<file path="config.mk">
export PLATFORM = ihp-sg13g2
export DESIGN_NAME = alu_seq
export DESIGN_NICKNAME = d
export VERILOG_FILES = /design/src/rtl/alu_pkg.sv /design/src/rtl/muldiv_iter.sv /design/src/rtl/alu_seq.sv
export SDC_FILE = /design/constraint.sdc
export NUM_CORES = 1
export LEC_CHECK = 0
export BUFFER_PORTS_ARGS = -buffer_cell sg13g2_buf_4
export CAP_MARGIN = 10
export CORE_AREA = 20 20 233 236
export DETAILED_ROUTE_END_ITERATION = 8
export DIE_AREA = 0 0 253 256
export GPL_TIMING_DRIVEN = 0
export PLACE_DENSITY_LB_ADDON = 0.08
export REMOVE_ABC_BUFFERS = 1
export SLEW_MARGIN = 20
export SYNTH_ARGS = -nofsm -noshare
export SYNTH_HDL_FRONTEND = slang
export SYNTH_SLANG_ARGS = --single-unit
</file>
<file path="constraint.sdc">
create_clock -name clock -period 2.3 [get_ports clock]
set_input_delay 0.23 -clock clock [delete_from_list [all_inputs] [get_ports clock]]
set_output_delay 0.23 -clock clock [all_outputs]
set_load 0.05 [all_outputs]
</file>
<file path="src/rtl/alu_pkg.sv">
// alu_pkg: shared opcodes, FSM state encoding and flag bundle for alu_seq.
// Imported by alu_seq; no ports.
package alu_pkg;

    localparam logic [4:0] OP_ADD = 5'b00000;
    localparam logic [4:0] OP_SUB = 5'b00001;
    localparam logic [4:0] OP_AND = 5'b00010;
    localparam logic [4:0] OP_OR  = 5'b00011;
    localparam logic [4:0] OP_SLL = 5'b00100;
    localparam logic [4:0] OP_SRA = 5'b00101;
    localparam logic [4:0] OP_MUL = 5'b00110;
    localparam logic [4:0] OP_DIV = 5'b00111;

    typedef logic [1:0] state_t;
    localparam state_t ST_IDLE = 2'd0;
    localparam state_t ST_MUL  = 2'd1;
    localparam state_t ST_DIV  = 2'd2;
    localparam state_t ST_HOLD = 2'd3;

    typedef struct packed {
        logic not_equal;
        logic less_than;
        logic overflow;
        logic div_by_zero;
        logic illegal_op;
    } flags_t;

endpackage

</file>
<file path="src/rtl/muldiv_iter.sv">
// muldiv_iter: radix-2 signed multiply / restoring divide, one bit per cycle.
// Ports: clock, reset_n (async, low), start/is_div/op_a/op_b in; done
// (1-cycle pulse on the last iteration), result, overflow out.
module muldiv_iter #(
    parameter int WIDTH = 32
) (
    input  logic             clock,
    input  logic             reset_n,
    input  logic             start,
    input  logic             is_div,
    input  logic [WIDTH-1:0] op_a,
    input  logic [WIDTH-1:0] op_b,
    output logic             done,
    output logic [WIDTH-1:0] result,
    output logic             overflow
);

    localparam int CW = $clog2(WIDTH) + 1;

    logic               busy;
    logic               div_q;
    logic               neg;
    logic [CW-1:0]      cnt;
    logic [WIDTH-1:0]   acc;
    logic [2*WIDTH-1:0] sr;
    logic [2*WIDTH-1:0] sr_nxt;
    logic [2*WIDTH-1:0] prod;
    logic [WIDTH-1:0]   quot;
    logic [WIDTH-1:0]   mag_a;
    logic [WIDTH-1:0]   mag_b;
    logic [WIDTH:0]     mul_sum;
    logic [WIDTH:0]     div_diff;

    // -MIN wraps to MIN, which read unsigned is the correct magnitude
    assign mag_a = op_a[WIDTH-1] ? -op_a : op_a;
    assign mag_b = op_b[WIDTH-1] ? -op_b : op_b;

    // MUL: sr = {partial, multiplier}, acc = multiplicand.
    // DIV: sr = {remainder, dividend/quotient}, acc = divisor.
    always_comb begin
        mul_sum  = {1'b0, sr[2*WIDTH-1:WIDTH]}
                 + (sr[0] ? {1'b0, acc} : '0);
        div_diff = sr[2*WIDTH-1:WIDTH-1] - {1'b0, acc};
        if (div_q) begin
            if (!div_diff[WIDTH]) begin
                sr_nxt = {div_diff[WIDTH-1:0], sr[WIDTH-2:0], 1'b1};
            end else begin
                sr_nxt = {sr[2*WIDTH-2:0], 1'b0};
            end
        end else begin
            sr_nxt = {mul_sum, sr[WIDTH-1:1]};
        end
    end

    // Sign fixup works off sr_nxt so the result is ready on the last step
    always_comb begin
        prod = neg ? -sr_nxt : sr_nxt;
        quot = neg ? -sr_nxt[WIDTH-1:0] : sr_nxt[WIDTH-1:0];
        if (div_q) begin
            result   = quot;
            // only MIN/-1 yields a positive quotient of magnitude 2^(W-1)
            overflow = !neg && quot[WIDTH-1];
        end else begin
            result   = prod[WIDTH-1:0];
            overflow = prod[2*WIDTH-1:WIDTH-1]
                    != {(WIDTH+1){prod[WIDTH-1]}};
        end
    end

    assign done = busy && (cnt == CW'(1));

    always_ff @(posedge clock or negedge reset_n) begin
        if (!reset_n) begin
            busy  <= 1'b0;
            div_q <= 1'b0;
            neg   <= 1'b0;
            cnt   <= '0;
            acc   <= '0;
            sr    <= '0;
        end else if (start) begin
            busy  <= 1'b1;
            div_q <= is_div;
            neg   <= op_a[WIDTH-1] ^ op_b[WIDTH-1];
            cnt   <= CW'(WIDTH);
            acc   <= is_div ? mag_b : mag_a;
            sr    <= {{WIDTH{1'b0}}, (is_div ? mag_a : mag_b)};
        end else if (busy) begin
            sr  <= sr_nxt;
            cnt <= cnt - 1'b1;
            if (cnt == CW'(1)) begin
                busy <= 1'b0;
            end
        end
    end

endmodule

</file>
<file path="src/rtl/alu_seq.sv">
// alu_seq: registered ALU with valid/ready on both sides; ADD/SUB/AND/OR/
// SLL/SRA in one cycle, iterative MUL/DIV when ALU_MULDIV_EN is defined.
// Ports: clock, reset_n; in_valid/in_ready, ctrl_ALUopcode, ctrl_shiftamt,
// data_operandA/B in; out_valid/out_ready, data_result and the flags out.
module alu_seq
    import alu_pkg::*;
#(
    parameter  int WIDTH = 32,
    localparam int SHW   = $clog2(WIDTH)
) (
    input  logic             clock,
    input  logic             reset_n,
    input  logic             in_valid,
    output logic             in_ready,
    input  logic [4:0]       ctrl_ALUopcode,
    input  logic [SHW-1:0]   ctrl_shiftamt,
    input  logic [WIDTH-1:0] data_operandA,
    input  logic [WIDTH-1:0] data_operandB,
    output logic             out_valid,
    input  logic             out_ready,
    output logic [WIDTH-1:0] data_result,
    output logic             isNotEqual,
    output logic             isLessThan,
    output logic             overflow,
    output logic             div_by_zero,
    output logic             illegal_op
);

    logic [1:0]       rst_sync;
    logic             rst_n;
    state_t           state;
    logic             accept;
    logic [WIDTH-1:0] sum;
    logic [WIDTH-1:0] diff;
    logic             sub_ovf;
    logic [WIDTH-1:0] alu_res;
    flags_t           alu_flg;
    logic [WIDTH-1:0] res_q;
    flags_t           flg_q;

    // Reset asserts asynchronously, releases on a clock edge
    always_ff @(posedge clock or negedge reset_n) begin
        if (!reset_n) begin
            rst_sync <= '0;
        end else begin
            rst_sync <= {rst_sync[0], 1'b1};
        end
    end
    assign rst_n = rst_sync[1];

    assign in_ready = rst_n && ((state == ST_IDLE)
                   || (state == ST_HOLD && out_ready));
    assign accept   = in_valid && in_ready;

    always_comb begin
        alu_res = '0;
        alu_flg = '0;
        sum     = data_operandA + data_operandB;
        diff    = data_operandA - data_operandB;
        sub_ovf = (data_operandA[WIDTH-1] != data_operandB[WIDTH-1])
               && (diff[WIDTH-1] != data_operandA[WIDTH-1]);
        case (ctrl_ALUopcode)
            OP_ADD: begin
                alu_res = sum;
                alu_flg.overflow =
                    (data_operandA[WIDTH-1] == data_operandB[WIDTH-1])
                    && (sum[WIDTH-1] != data_operandA[WIDTH-1]);
            end
            OP_SUB: begin
                alu_res = diff;
                alu_flg.overflow  = sub_ovf;
                // sign of the wrapped difference flips under overflow
                alu_flg.less_than = diff[WIDTH-1] ^ sub_ovf;
                alu_flg.not_equal = |(data_operandA ^ data_operandB);
            end
            OP_AND: alu_res = data_operandA & data_operandB;
            OP_OR:  alu_res = data_operandA | data_operandB;
            OP_SLL: alu_res = data_operandA << ctrl_shiftamt;
            OP_SRA: alu_res = $signed(data_operandA) >>> ctrl_shiftamt;
`ifdef ALU_MULDIV_EN
            OP_MUL: alu_res = '0;
            // only reaches the registers when B == 0
            OP_DIV: alu_flg.div_by_zero = 1'b1;
`endif
            default: alu_flg.illegal_op = 1'b1;
        endcase
    end

`ifdef ALU_MULDIV_EN
    logic             go_mul;
    logic             go_div;
    logic             md_done;
    logic             md_ovf;
    logic [WIDTH-1:0] md_res;
    flags_t           md_flg;

    assign go_mul = accept && (ctrl_ALUopcode == OP_MUL);
    assign go_div = accept && (ctrl_ALUopcode == OP_DIV)
                 && (|data_operandB);

    muldiv_iter #(.WIDTH(WIDTH)) u_muldiv (
        .clock    (clock),
        .reset_n  (rst_n),
        .start    (go_mul || go_div),
        .is_div   (go_div),
        .op_a     (data_operandA),
        .op_b     (data_operandB),
        .done     (md_done),
        .result   (md_res),
        .overflow (md_ovf)
    );

    always_comb begin
        md_flg          = '0;
        md_flg.overflow = md_ovf;
    end
`endif

    always_ff @(posedge clock or negedge rst_n) begin
        if (!rst_n) begin
            state <= ST_IDLE;
            res_q <= '0;
            flg_q <= '0;
        end else if (accept) begin
`ifdef ALU_MULDIV_EN
            if (go_mul) begin
                state <= ST_MUL;
            end else if (go_div) begin
                state <= ST_DIV;
            end else begin
                state <= ST_HOLD;
                res_q <= alu_res;
                flg_q <= alu_flg;
            end
`else
            state <= ST_HOLD;
            res_q <= alu_res;
            flg_q <= alu_flg;
`endif
        end else begin
            case (state)
                ST_HOLD: begin
                    if (out_ready) begin
                        state <= ST_IDLE;
                    end
                end
`ifdef ALU_MULDIV_EN
                ST_MUL, ST_DIV: begin
                    if (md_done) begin
                        state <= ST_HOLD;
                        res_q <= md_res;
                        flg_q <= md_flg;
                    end
                end
`endif
                default: ;
            endcase
        end
    end

    assign out_valid   = (state == ST_HOLD);
    assign data_result = res_q;
    assign isNotEqual  = flg_q.not_equal;
    assign isLessThan  = flg_q.less_than;
    assign overflow    = flg_q.overflow;
    assign div_by_zero = flg_q.div_by_zero;
    assign illegal_op  = flg_q.illegal_op;

endmodule

</file>
# Word-level counts from Yosys, hierarchy flattened
# Index checks and enable logic that the tools add are counted.
# totals
register_bits	40
latch_bits	0
mem_bits_rw	0
mem_bits_ro	0
input_bits	78
out_inout_bits	39
n_memories	0
# classes
addsub	2
mul	0
div	0
n_lt_le_gt_ge	0
n_eq_ne	10
n_shift	2
mux	7
bitwise_logic	4
n_reduce_logical	13
# ops
operator	n
32-bit one-hot mux with 6 select lines	1
32-bit adder	1
32-bit AND	1
32-bit bitwise OR	1
32-bit OR reduction	1
32-bit by 5-bit << shifter with 32-bit output	1
32-bit by 5-bit >>> shifter with 32-bit output	1
32-bit subtractor	1
32-bit bitwise XOR	1
5-bit by 2-bit equality test with 1-bit output (second input constant)	2
5-bit by 3-bit equality test with 1-bit output (second input constant)	2
2-bit 2-to-1 mux	4
6-bit OR reduction	1
5-bit by 1-bit equality test with 1-bit output (second input constant)	1
1-bit logical AND	5
5-bit zero test	1
2-bit nonzero test	2
1-bit != test	3
2-bit equality test (second input constant)	1
2-bit zero test	1
1-bit one-hot mux with 2 select lines	1
2-bit AND reduction	1
1-bit equality test	1
1-bit logical OR	1
other kinds (2)	2

# Longest topological paths before layout
# Gate-level depths: netlist (run 1).
# depth
ltp_word	7
depth_mapped	18

# Least setup slack after synthesis (run 1)
# No wires, ideal clock.
# synth_timing
path_kind	input to register
startpoint	in data_operandB[6]
endpoint	reg res_q[28] (netlist: data_result[28])
setup_time_ns	0.126
arrival_ns	2.207
required_time_ns	2.174
slack_ns	-0.034
cell_stages	18
cell_sequence	buf_16 nand2b_2 and3_2 a221oi_1 buf_2 o21ai_1 a221oi_1 buf_4 a221oi_1 buf_4 o21ai_1 o21ai_1 o21ai_1 buf_4 and2_2 mux2_1 a221oi_1 a21oi_1
# synth_between
elab_chain_cells	2
# synth_rtl
element	line	rtl
from (decl)	alu_seq.sv:18	input logic [WIDTH-1:0] data_operandB,
32-bit subtractor or 32-bit adder (tied branches)	alu_seq.sv:59, alu_seq.sv:58	
32-bit one-hot mux with 6 select lines (*)	alu_seq.sv:62	case (ctrl_ALUopcode)
to (signal assigned)	alu_seq.sv:137	res_q <= alu_res;
to (decl)	alu_seq.sv:38	logic [WIDTH-1:0] res_q;
# Every way passes the cells marked *; elsewhere a longest branch is shown, timed or not.
# A chain may end at the register's enable or synchronous reset.

# Worst setup path after layout (run 1)
# layout_timing
startpoint	in data_operandB[5]
endpoint	reg flg_q (netlist bit overflow)
# layout_between
elab_chain_cells	4
# layout_rtl
element	line	rtl
32-bit subtractor or 32-bit adder (tied branches)	alu_seq.sv:59, alu_seq.sv:58	
1-bit != test, on equally long branches	alu_seq.sv:61, alu_seq.sv:67	
1-bit logical AND, on equally long branches	alu_seq.sv:61, alu_seq.sv:67	
1-bit one-hot mux with 2 select lines (*)	alu_seq.sv:62	
to (signal assigned)	alu_seq.sv:138	flg_q <= alu_flg;
to (decl)	alu_seq.sv:39	flags_t flg_q;
# Marked as above.

==> results of run 1 <==
[metal layers]
metal / track usage (%) / wire, um / share of wire [%] / up-vias
Metal5: 0 / 60 / 0.098 / -
Metal4: 0.3795 / 4433 / 7.3 / 9
Metal3: 19.51 / 28000 / 46 / 584
Metal2: 28.84 / 28480 / 47 / 5890
Metal1: - / - / - / 5844
[area by class of cell]
cell class | count | area [um2] | share of cell area [%]
clock inverters | 1 | 5.443 | 0.02693
tie cells | 2 | 14.52 | 0.07182
repair buffers | 404 | 4342 | 21.48
clock buffers | 9 | 212.3 | 1.050
flip-flops and latches | 39 | 1911 | 9.453
multi-input cells | 1239 | 13270 | 65.63
inverters | 82 | 460.9 | 2.280
[layout by cell type, fill, tap and decap left out, drive strengths merged, types with 34 or more instances in the layout]
cell,instances
nand2,126
nor2,189
nand3,36
and2,34
buf,413
nand2b,53
a221oi,66
mux2,126
a21oi,145
o21ai,213
dfrbpq,39
inv,83
[logic make-up (layout without fill, tap and decap cells)]
family / Yosys count / in the layout / share of synthesized area, %
other: 2 / 2 / 0.08332
multiplexers: 134 / 134 / 14.88
flip-flops: 39 / 39 / 10.97
XOR/XNOR: 55 / 55 / 4.583
AND/OR/NAND/NOR: 569 / 569 / 27.53
buffers and inverters: 262 / 496 / 13.89
AO/OA/AOI/OAI: 481 / 481 / 28.06
[state kept, by name, summed over array words and instances, names as in the netlist]
signal / cells
isNotEqual: 1
data_result: 32
illegal_op: 1
overflow: 1
rst_sync: 2
isLessThan: 1
state: 1
[final timing paths]
path	from	end	cells after the start
hold / removal	rst_sync[0]	rst_sync[1]	0
hold reg to reg	rst_sync[0]	rst_sync[1]	0
max in group asynchronous	rst_sync[1]	isNotEqual	4
setup / recovery	data_operandB[5]	overflow	20
min in group asynchronous	reset_n	rst_sync[1]	1
setup reg to reg	rst_sync[1]	data_result[12]	11
[what timing repair did]
action / CTS / global route
setup endpoints to repair: 35 / 29
pin swaps: 48 / 70
gates resized for setup: 93 / 41
setup buffers: 82 / 44
[power by group]
part | internal, W | switching (W)
sequential | 0.00103 | 0.0000351
combinational | 0.000792 | 0.00112
clock | 0.000290 | 0.000266
total | 0.00211 | 0.00142
[worst max-delay path, stage by stage]
cell and delay (ns):
buf_16 0.06, buf_8 0.07, xor2_1 0.10, buf_1 0.08
nor3_2 0.13, nand4_1 0.18, nor3_2 0.10, a221oi_1 0.10
buf_2 0.12, a221oi_1 0.16, buf_2 0.14, o21ai_1 0.07
buf_2 0.11, o21ai_1 0.14, o21ai_1 0.12, buf_8 0.11
a21oi_2 0.08, o21ai_1 0.11, mux4_1 0.20, o21ai_1 0.07
[per-stage QoR]
stage | hold WS, ns | TNS, ns | instance area [um2]
2_1_floorplan | 0.1836 | -2.433 | 15460
3_3_place_gp | 0.1857 | -47.44 | 17130
3_5_place_dp | 0.1874 | -24.66 | 18450
4_1_cts | 0.1908 | -0.06514 | 19710
5_1_grt | 0.1799 | -2.519 | 20210
6_report | 0.1893 | -0.8214 | 20210
[synthesized netlist by cell type (31+ instances only)]
| cell | number | share of area (%) |
|---|---|---|
| xnor2_1 | 33 | 2.7 |
| o21ai_1 | 213 | 11 |
| nand2b_1 | 51 | 2.7 |
| dfrbpq_1 | 39 | 11 |
| a21oi_1 | 143 | 7.4 |
| and2_1 | 32 | 1.7 |
| a221oi_1 | 66 | 5.5 |
| nand3_1 | 36 | 1.9 |
| nand2_1 | 125 | 5.2 |
| buf_1 | 126 | 5.2 |
| a22oi_1 | 31 | 1.9 |
| nor2b_1 | 31 | 1.6 |
| mux2_1 | 125 | 13 |
| inv_1 | 79 | 2.5 |
| nor2_1 | 189 | 7.9 |
==> flow_summary_export.csv, run 1 <==
group,metric,value,unit
clock_network,cts_tree,"done",
timing,slew_headroom,81.94,%
yosys,ys_types,46,
floorplanning,core,0.04501,mm2
yosys,syn_inst,1542,
placed_design,dpl.cell_count,1659,
clock_network,htree_levels,3,
detailed_routing,drc,0,
placed_design,place.gp.congestion,0.5383,
timing,finalSetupViolations,13,
detailed_routing,routedWlPerCell,34.34,um
setup_path,cp_data_arrival_time,2.49,ns
detailed_routing,routed-via-count,12330,
timing,finalMaxSlewViolations,0,
global_routing,grt_first_pass_wirelength,86.59,mm
setup_path,required,2.36,ns
setup_path,cp-end-kind,"register",
clock_network,cts.clk_slew.worst_paths,0.03,ns
floorplanning,die_w,253,um
global_routing,grt_usage,11.92,%
job,cap_violations,0,
timing,finalCritPeriodShare,105.3,%
floorplanning,dieArea,0.06477,mm2
setup_path,ff2ff_setup_slack,0.10,ns
cells_and_area,n_antenna_cell,0,
cells_and_area,drive_above_1_share,14.13,%
yosys,ys_seq_area_share,10.97,%
timing,hold_viol_final,0,
timing,period_minus_slack,2.423,ns
detailed_routing,drt_first_pass_iters,5,
run_status,failed_checks,"setup timing",
setup_path,cp_max_fo,7,
power,total_power,0.003534,W
yosys,synthesis.area,0.01742,mm2
setup_path,critPathKind,"primary input to register",
timing,worstMarginPinSlew,0.4527,ns
cells_and_area,fin_nets,1855,
detailed_routing,drt_iter0_markers,1110,
yosys,syn-mean-instance-area,11.30,um2
timing,fmax,0.4128,GHz
global_routing,antenna_found_initial,0,
power,p_leak,1630,nW
clock_network,clock_latency,0.19,ns
power,p_per_area,174.9,mW/mm2
global_routing,first_global_vias,11620,
floorplanning,rows,56,
global_routing,grt-ovfl-total,0,
cells_and_area,final_util,44.90,%
setup_path,worstSetupStartpointType,"primary input",
placed_design,place_ws,-1.204,ns
timing,worst_slack,-0.1225,ns
placed_design,io_buffers,115,
timing,drv_fanout,0,
run_status,outcome,"finished, violations left",
power,vdd_drop_max,3189,uV
floorplanning,fp.dieH,256,um
clock_network,cts_root_buf,"buf_8",
floorplanning,initial_core_util,38.71,%
clock_network,cts_num_sinks,39,
detailed_routing,routed_wl,60.98,mm
timing,rsz0062_at_grt,"true",
detailed_routing,avgViaCountPerCell,6.941,
clock_network,cts_buffer_depth,2,
yosys,ys_warn_count,1,
global_routing,grt_max_degree,9,
floorplanning,nWellTaps,0,
floorplanning,io_pins,117,
clock_network,cts_buffers,9,
timing,finalClockSkew,0.01226,ns
yosys,synth_top_flop_cell,"dfrbpq_1",
clock_network,cts_hold_buf,0,
placed_design,dp_hpwl,49.53,mm
cells_and_area,n_fill_cell,3012,
cells_and_area,instances_no_fill,1776,
min_path,hp-class,"register to register",
cells_and_area,syn2layout_area_growth,16.01,%
yosys,ys_seq_elements,39,
detailed_routing,antenna_left,0,
(Power assumes the default switching activity.)
==> run 2: changes to the inputs <==
--- a/config.mk
+++ b/config.mk
@@ -7,9 +7,9 @@
 export LEC_CHECK = 0
 export BUFFER_PORTS_ARGS = -buffer_cell sg13g2_buf_4
 export CAP_MARGIN = 10
-export CORE_AREA = 20 20 233 236
+export CORE_AREA = 18 18 231 234
 export DETAILED_ROUTE_END_ITERATION = 8
-export DIE_AREA = 0 0 253 256
+export DIE_AREA = 0 0 249 252
 export GPL_TIMING_DRIVEN = 0
 export PLACE_DENSITY_LB_ADDON = 0.08
 export REMOVE_ABC_BUFFERS = 1
==> run 2 against run 1 <==
Net effect: the run still ends with setup timing unresolved; sequential cell count unchanged; die area fell by 3.1%; utilization fell by 0.089 points; fmax shrank 0.77%; non-clock buffer count down 9; sequential power hardly changed; worst hold slack improved by 0.0073 ns; critical path depth did not move; via count decreased by 0.47%.
==> flow_summary_export.csv, run 2 (synthesis results as in run 1) <==
group,metric,value,unit
run_status,outcome,"finished, violations left",
run_status,failed_checks,"setup timing",
clock_network,cts.clk_slew.worst_paths,0.03,ns
detailed_routing,drc,0,
setup_path,cp_data_arrival_time,2.50,ns
detailed_routing,routed_wl,61.23,mm
placed_design,dpl.cell_count,1660,
global_routing,grt_max_degree,9,
clock_network,cts_buffers,9,
detailed_routing,avgViaCountPerCell,6.943,
min_path,hp-class,"register to register",
power,total_power,0.003565,W
floorplanning,initial_core_util,38.71,%
power,p_leak,1633,nW
global_routing,antenna_found_initial,0,
global_routing,grt_usage,12.54,%
timing,finalSetupViolations,12,
setup_path,reg2reg_depth,11,
setup_path,cp_max_fo,3,
placed_design,place.gp.congestion,0.5276,
power,seqPwrFrac,30.0,%
timing,finalClockSkew,0.01639,ns
power,vdd_drop_max,4958,uV
global_routing,first_global_vias,11860,
global_routing,grt_first_pass_wirelength,88.86,mm
min_path,hp-start,"rst_sync[0]",
timing,worstMarginPinSlew,0.4517,ns
power,p_sw,0.001447,W
floorplanning,dieArea,0.06275,mm2
clock_network,clock_latency,0.20,ns
setup_path,reg2reg_to,"data_result[10]",
min_path,holdPathStages,0,
setup_path,rr_startpoint,"rst_sync[1]",
cells_and_area,drive_above_1_share,13.87,%
placed_design,placed_cell_area,0.01845,mm2
detailed_routing,drt_first_pass_iters,4,
detailed_routing,antenna_left,0,
cells_and_area,n_antenna_cell,0,
clock_network,cts_num_sinks,39,
placed_design,place_ws,-1.218,ns
power,p_clk_share,16.4,%
floorplanning,core,0.04501,mm2
job,cap_violations,0,
power,sw_frac_of_total,40.58,%
cells_and_area,n_fill_cell,3001,
timing,worst_slack,-0.1414,ns
power,intPower,0.002117,W
timing,fmax,0.4096,GHz
cells_and_area,fin_nets,1846,
setup_path,ff2ff_setup_slack,0.29,ns
floorplanning,rows,56,
timing,finalMaxSlewViolations,0,
detailed_routing,drt_iter0_markers,1079,
setup_path,cp-end-kind,"register",
setup_path,critPathKind,"primary input to register",
clock_network,cts_hold_buf,0,
timing,finalCritPeriodShare,106.1,%
setup_path,required,2.35,ns
cells_and_area,layout_common_cells,"213 x o21ai_1, 213 x buf_1, 185 x nor2_1, 135 x a21oi_1, 125 x mux2_1",
power,p_comb_share,53.6,%
clock_network,htree_levels,3,
cells_and_area,instances_no_fill,1767,
floorplanning,io_pins,117,
floorplanning,die_w,249,um
global_routing,grt-ovfl-total,0,
placed_design,io_buffers,115,
power,p_per_area,176.7,mW/mm2
min_path,min_to,"rst_sync[1]",
timing,period_minus_slack,2.441,ns
floorplanning,fp.dieH,252,um
clock_network,cts_tree,"done",
detailed_routing,routed-via-count,12270,
detailed_routing,routedWlPerCell,34.65,um
timing,rsz0062_at_grt,"true",
setup_path,worstSetupStartpointType,"primary input",
cells_and_area,post-route-cell-area,0.02017,mm2
cells_and_area,syn2layout_area_growth,15.78,%
floorplanning,nWellTaps,0,
placed_design,dp_hpwl,49.33,mm
cells_and_area,final_util,44.81,%
cells_and_area,largest_register_ffs,32,
clock_network,cts_root_buf,"buf_8",
timing,drv_fanout,0,
timing,slew_headroom,81.99,%
timing,hold_viol_final,0,
clock_network,cts_buffer_depth,2,
run 2: cell count changes in the layout (fill, tap and decap cells not counted), sizes merged:
cell	change
buf	-9
run 2: critical path: stages:
cell and delay, ns:
buf_16 0.06, buf_8 0.07, nor2b_2 0.08, a21o_1 0.11, a221oi_1 0.21, buf_2 0.15, nor3_1 0.05, a221oi_1 0.09
buf_2 0.13, a221oi_1 0.08, buf_2 0.11, o21ai_1 0.10, buf_2 0.14, buf_2 0.09, a21oi_2 0.06, nor4_2 0.20
a21o_2 0.17, nand3b_1 0.08, mux4_1 0.19, o21ai_1 0.09
run 2: cell type report:
type | instances | area [um2] | share of cell area (%)
Clock buffer | 9 | 212.3 | 1.052
Timing Repair Buffer | 395 | 4355 | 21.59
Tie cell | 2 | 14.52 | 0.07196
Inverter | 82 | 462.7 | 2.294
Multi-Input combinational cell | 1239 | 13210 | 65.49
Sequential cell | 39 | 1912 | 9.481
Clock inverter | 1 | 5.443 | 0.02699
run 2: worst max path at each step:
stage | start | to | slack [ns] | cells past startpoint
after floorplan | rst_sync[1] | data_result[29] | -0.21 | 7
after global placement | ctrl_ALUopcode[0] | data_result[14] | -1.68 | 8
after detailed placement | data_operandB[4] | data_result[28] | -1.22 | 15
after CTS | data_operandA[6] | overflow | -0.04 | 17
after global routing | data_operandA[4] | overflow | -0.24 | 20
final | data_operandA[4] | overflow | -0.14 | 20
run 2: what timing repair did:
action | in CTS | in global routing
endpoints found under the hold margin | 0 | 0
pin swaps | 48 | 41
cloned | 0 | 0
setup endpoints to repair | 35 | 30
gates resized for setup | 99 | 41
setup buffers | 101 | 20
run 2: power groups by stage:
| stage | registers (W) | logic (W) | clock network [W] |
|---|---|---|---|
| floorplan | 0.00123 | 0.000861 | 0 |
| global placement | 0.00109 | 0.00164 | 0 |
| detailed placement | 0.00108 | 0.00172 | 0 |
| CTS | 0.00107 | 0.00184 | 0.000589 |
| global route | 0.00108 | 0.00205 | 0.000625 |
| finish | 0.00107 | 0.00191 | 0.000585 |
run 2: stage by stage:
stage	hold slack, ns	TNS, ns
finish	0.1966	-0.9228
global route	0.1836	-2.836
CTS	0.1963	-0.1408
detailed placement	0.1880	-25.50
global placement	0.1854	-48.10
floorplan	0.1836	-2.433
run 2: layer usage:
metal	wire, um	GRT usage [%]
Metal5	91	0
Metal4	4043	1.033
Metal3	28240	20.81
Metal2	28860	29.18
==> run 3: changes to the inputs <==
--- a/config.mk
+++ b/config.mk
@@ -12,6 +12,7 @@
 export DIE_AREA = 0 0 249 252
 export GPL_TIMING_DRIVEN = 0
 export PLACE_DENSITY_LB_ADDON = 0.08
+export RECOVER_POWER = 100
 export REMOVE_ABC_BUFFERS = 1
 export SLEW_MARGIN = 20
 export SYNTH_ARGS = -nofsm -noshare
==> run 3 against run 2 <==
Net effect: the run still ends with setup timing unresolved; clock power hardly changed; wire length hardly changed; sequential cell count stayed put; total power is 2.0% lower; non-clock buffer count stayed put; utilization is 0.67 points lower; critical endpoint unchanged; largest cell class unchanged; largest power group unchanged; highest routed layer unchanged.
==> flow_summary_export.csv, run 3 (synthesis results as in run 1) <==
group,metric,value,unit
run_status,outcome,"finished, violations left",
run_status,failed_checks,"setup timing",
timing,drv_fanout,0,
power,vdd_drop_max,5030,uV
detailed_routing,drc,0,
setup_path,rr_startpoint,"rst_sync[1]",
clock_network,cts_root_buf,"buf_8",
timing,finalCritPeriodShare,106.2,%
floorplanning,die_w,249,um
power,total_power,0.003493,W
detailed_routing,routed_wl,61.20,mm
job,cap_violations,0,
cells_and_area,n_antenna_cell,0,
timing,finalSetupViolations,12,
timing,hold_viol_final,0,
setup_path,critPathTopFamily,"compound AO/OA/AOI/OAI gates",
min_path,hp-start,"rst_sync[0]",
clock_network,cts_tree,"done",
floorplanning,nWellTaps,0,
floorplanning,io_pins,117,
placed_design,dp_hpwl,49.33,mm
global_routing,grt-ovfl-total,0,
timing,fmax,0.4093,GHz
clock_network,htree_levels,3,
clock_network,cts_hold_buf,0,
detailed_routing,routedWlPerCell,34.64,um
placed_design,place.gp.congestion,0.5276,
setup_path,crit_slowest_cell,"a221oi_1",
clock_network,cts_buffers,9,
cells_and_area,post-route-cell-area,0.01987,mm2
placed_design,io_buffers,115,
detailed_routing,drt_first_pass_iters,5,
floorplanning,core,0.04501,mm2
placed_design,placed_cell_area,0.01845,mm2
power,p_leak,1641,nW
setup_path,path_common_cell,"buf_2",
clock_network,cts.clk_slew.worst_paths,0.03,ns
global_routing,first_global_vias,11860,
min_path,hp-class,"register to register",
cells_and_area,layout_common_cells,"255 x buf_1, 213 x o21ai_1, 185 x nor2_1, 135 x a21oi_1, 125 x mux2_1",
global_routing,antenna_found_initial,0,
floorplanning,fp.dieH,252,um
global_routing,grt_first_pass_wirelength,88.86,mm
global_routing,groute.layer.metal2.usage,29.18,%
setup_path,worstSetupStartpointType,"primary input",
setup_path,critPathBufInv,7,
timing,worst_slack,-0.1429,ns
detailed_routing,metal3WireLength,28.09,mm
setup_path,ff2ff_setup_slack,0.10,ns
setup_path,slowest_delay,0.22,ns
setup_path,cp-end-kind,"register",
timing,slew_headroom,82.48,%
setup_path,reg2reg_depth,11,
min_path,holdPathStages,0,
cells_and_area,final_util,44.14,%
global_routing,top_usage_layer,"Metal2",
timing,hold_slack,0.1985,ns
detailed_routing,avgViaCountPerCell,6.899,
floorplanning,dieArea,0.06275,mm2
min_path,min_to,"rst_sync[1]",
global_routing,grt_util_metal4,1.033,%
floorplanning,rows,56,
setup_path,cp_data_arrival_time,2.50,ns
setup_path,required,2.36,ns
timing,rsz0062_at_grt,"true",
floorplanning,initial_core_util,38.71,%
detailed_routing,routed-via-count,12190,
setup_path,reg2reg_to,"data_result[10]",
detailed_routing,drt_iter0_markers,1092,
timing,finalClockSkew,0.01636,ns
cells_and_area,final_common_cell,"buf_1",
timing,worstMarginPinSlew,0.4394,ns
setup_path,path_cells,"buf_16 -> buf_8 -> nor2b_2 -> a21o_1 -> a221oi_1 -> buf_2 -> nor4_2 -> a221oi_1 -> buf_2 -> a221oi_1 -> buf_2 -> o21ai_1 -> buf_2 -> buf_2 -> a21oi_2 -> nor4_2 -> a21o_2 -> nand3b_1 -> mux4_1 -> o21ai_1",
power,p_per_area,175.8,mW/mm2
clock_network,cts_buffer_depth,2,
setup_path,critPathKind,"primary input to register",
timing,period_minus_slack,2.443,ns
timing,finalMaxSlewViolations,0,
cells_and_area,syn2layout_area_growth,14.05,%
global_routing,grtUsagemetal3,20.81,%
setup_path,cp_max_fo,3,
global_routing,grt_max_degree,9,
cells_and_area,fin_nets,1846,
clock_network,clock_latency,0.20,ns
detailed_routing,antenna_left,0,
global_routing,grt_usage,12.54,%
cells_and_area,n_fill_cell,3033,
cells_and_area,largest_register_ffs,32,
detailed_routing,wl_metal2,28.57,mm
clock_network,cts_num_sinks,39,
detailed_routing,metal4_wirelength,4.374,mm
cells_and_area,drive_above_1_share,11.43,%
-- run 3: final cells by class --
| cell class | instances | area, um2 | area share [%] |
|---|---|---|---|
| Inverter | 82 | 462.7 | 2.329 |
| Clock inverter | 1 | 5.443 | 0.02739 |
| Tie cell | 2 | 14.52 | 0.07305 |
| Sequential cell | 39 | 1911 | 9.616 |
| Timing Repair Buffer | 395 | 4055 | 20.41 |
| Multi-Input combinational cell | 1239 | 13210 | 66.48 |
| Clock buffer | 9 | 212.3 | 1.068 |
-- run 3: how the worst max path moves through the flow --
stage,start,cells after the start,endpoint
after global placement,ctrl_ALUopcode[0],8,data_result[14]
after CTS,data_operandA[6],17,overflow
after floorplan,rst_sync[1],7,data_result[29]
after detailed placement,data_operandB[4],15,data_result[28]
after global routing,data_operandA[4],20,overflow
final,data_operandA[4],20,overflow
-- run 3: where the power goes --
part	switching, W	internal (W)	total (W)
registers	0.0000313	0.00103	0.00106
logic	0.00112	0.000731	0.00185
clock network	0.000294	0.000291	0.000586
total	0.00144	0.00205	0.00349
-- run 3: layer usage --
layer,share of wire (%),up-vias
Metal5,0.27,-
Metal4,7.1,16
Metal3,46,538
Metal2,47,5808
Metal1,-,5829
-- run 3: through the flow --
step           cells  setup TNS (ns)  worst slack [ns]
6_report        1767         -0.8252           -0.1429
2_1_floorplan   1362          -2.433           -0.2074
3_3_place_gp    1477          -48.10            -1.677
3_5_place_dp    1660          -25.50            -1.218
4_1_cts         1759         -0.1408          -0.04497
5_1_grt         1767          -4.300           -0.2417
-- run 3: repair_timing --
item / 4_1_cts / 5_1_grt
pin swaps: 48 / 41
resized for setup: 99 / 41
setup buffers: 101 / 20
endpoints found under the setup margin: 35 / 30
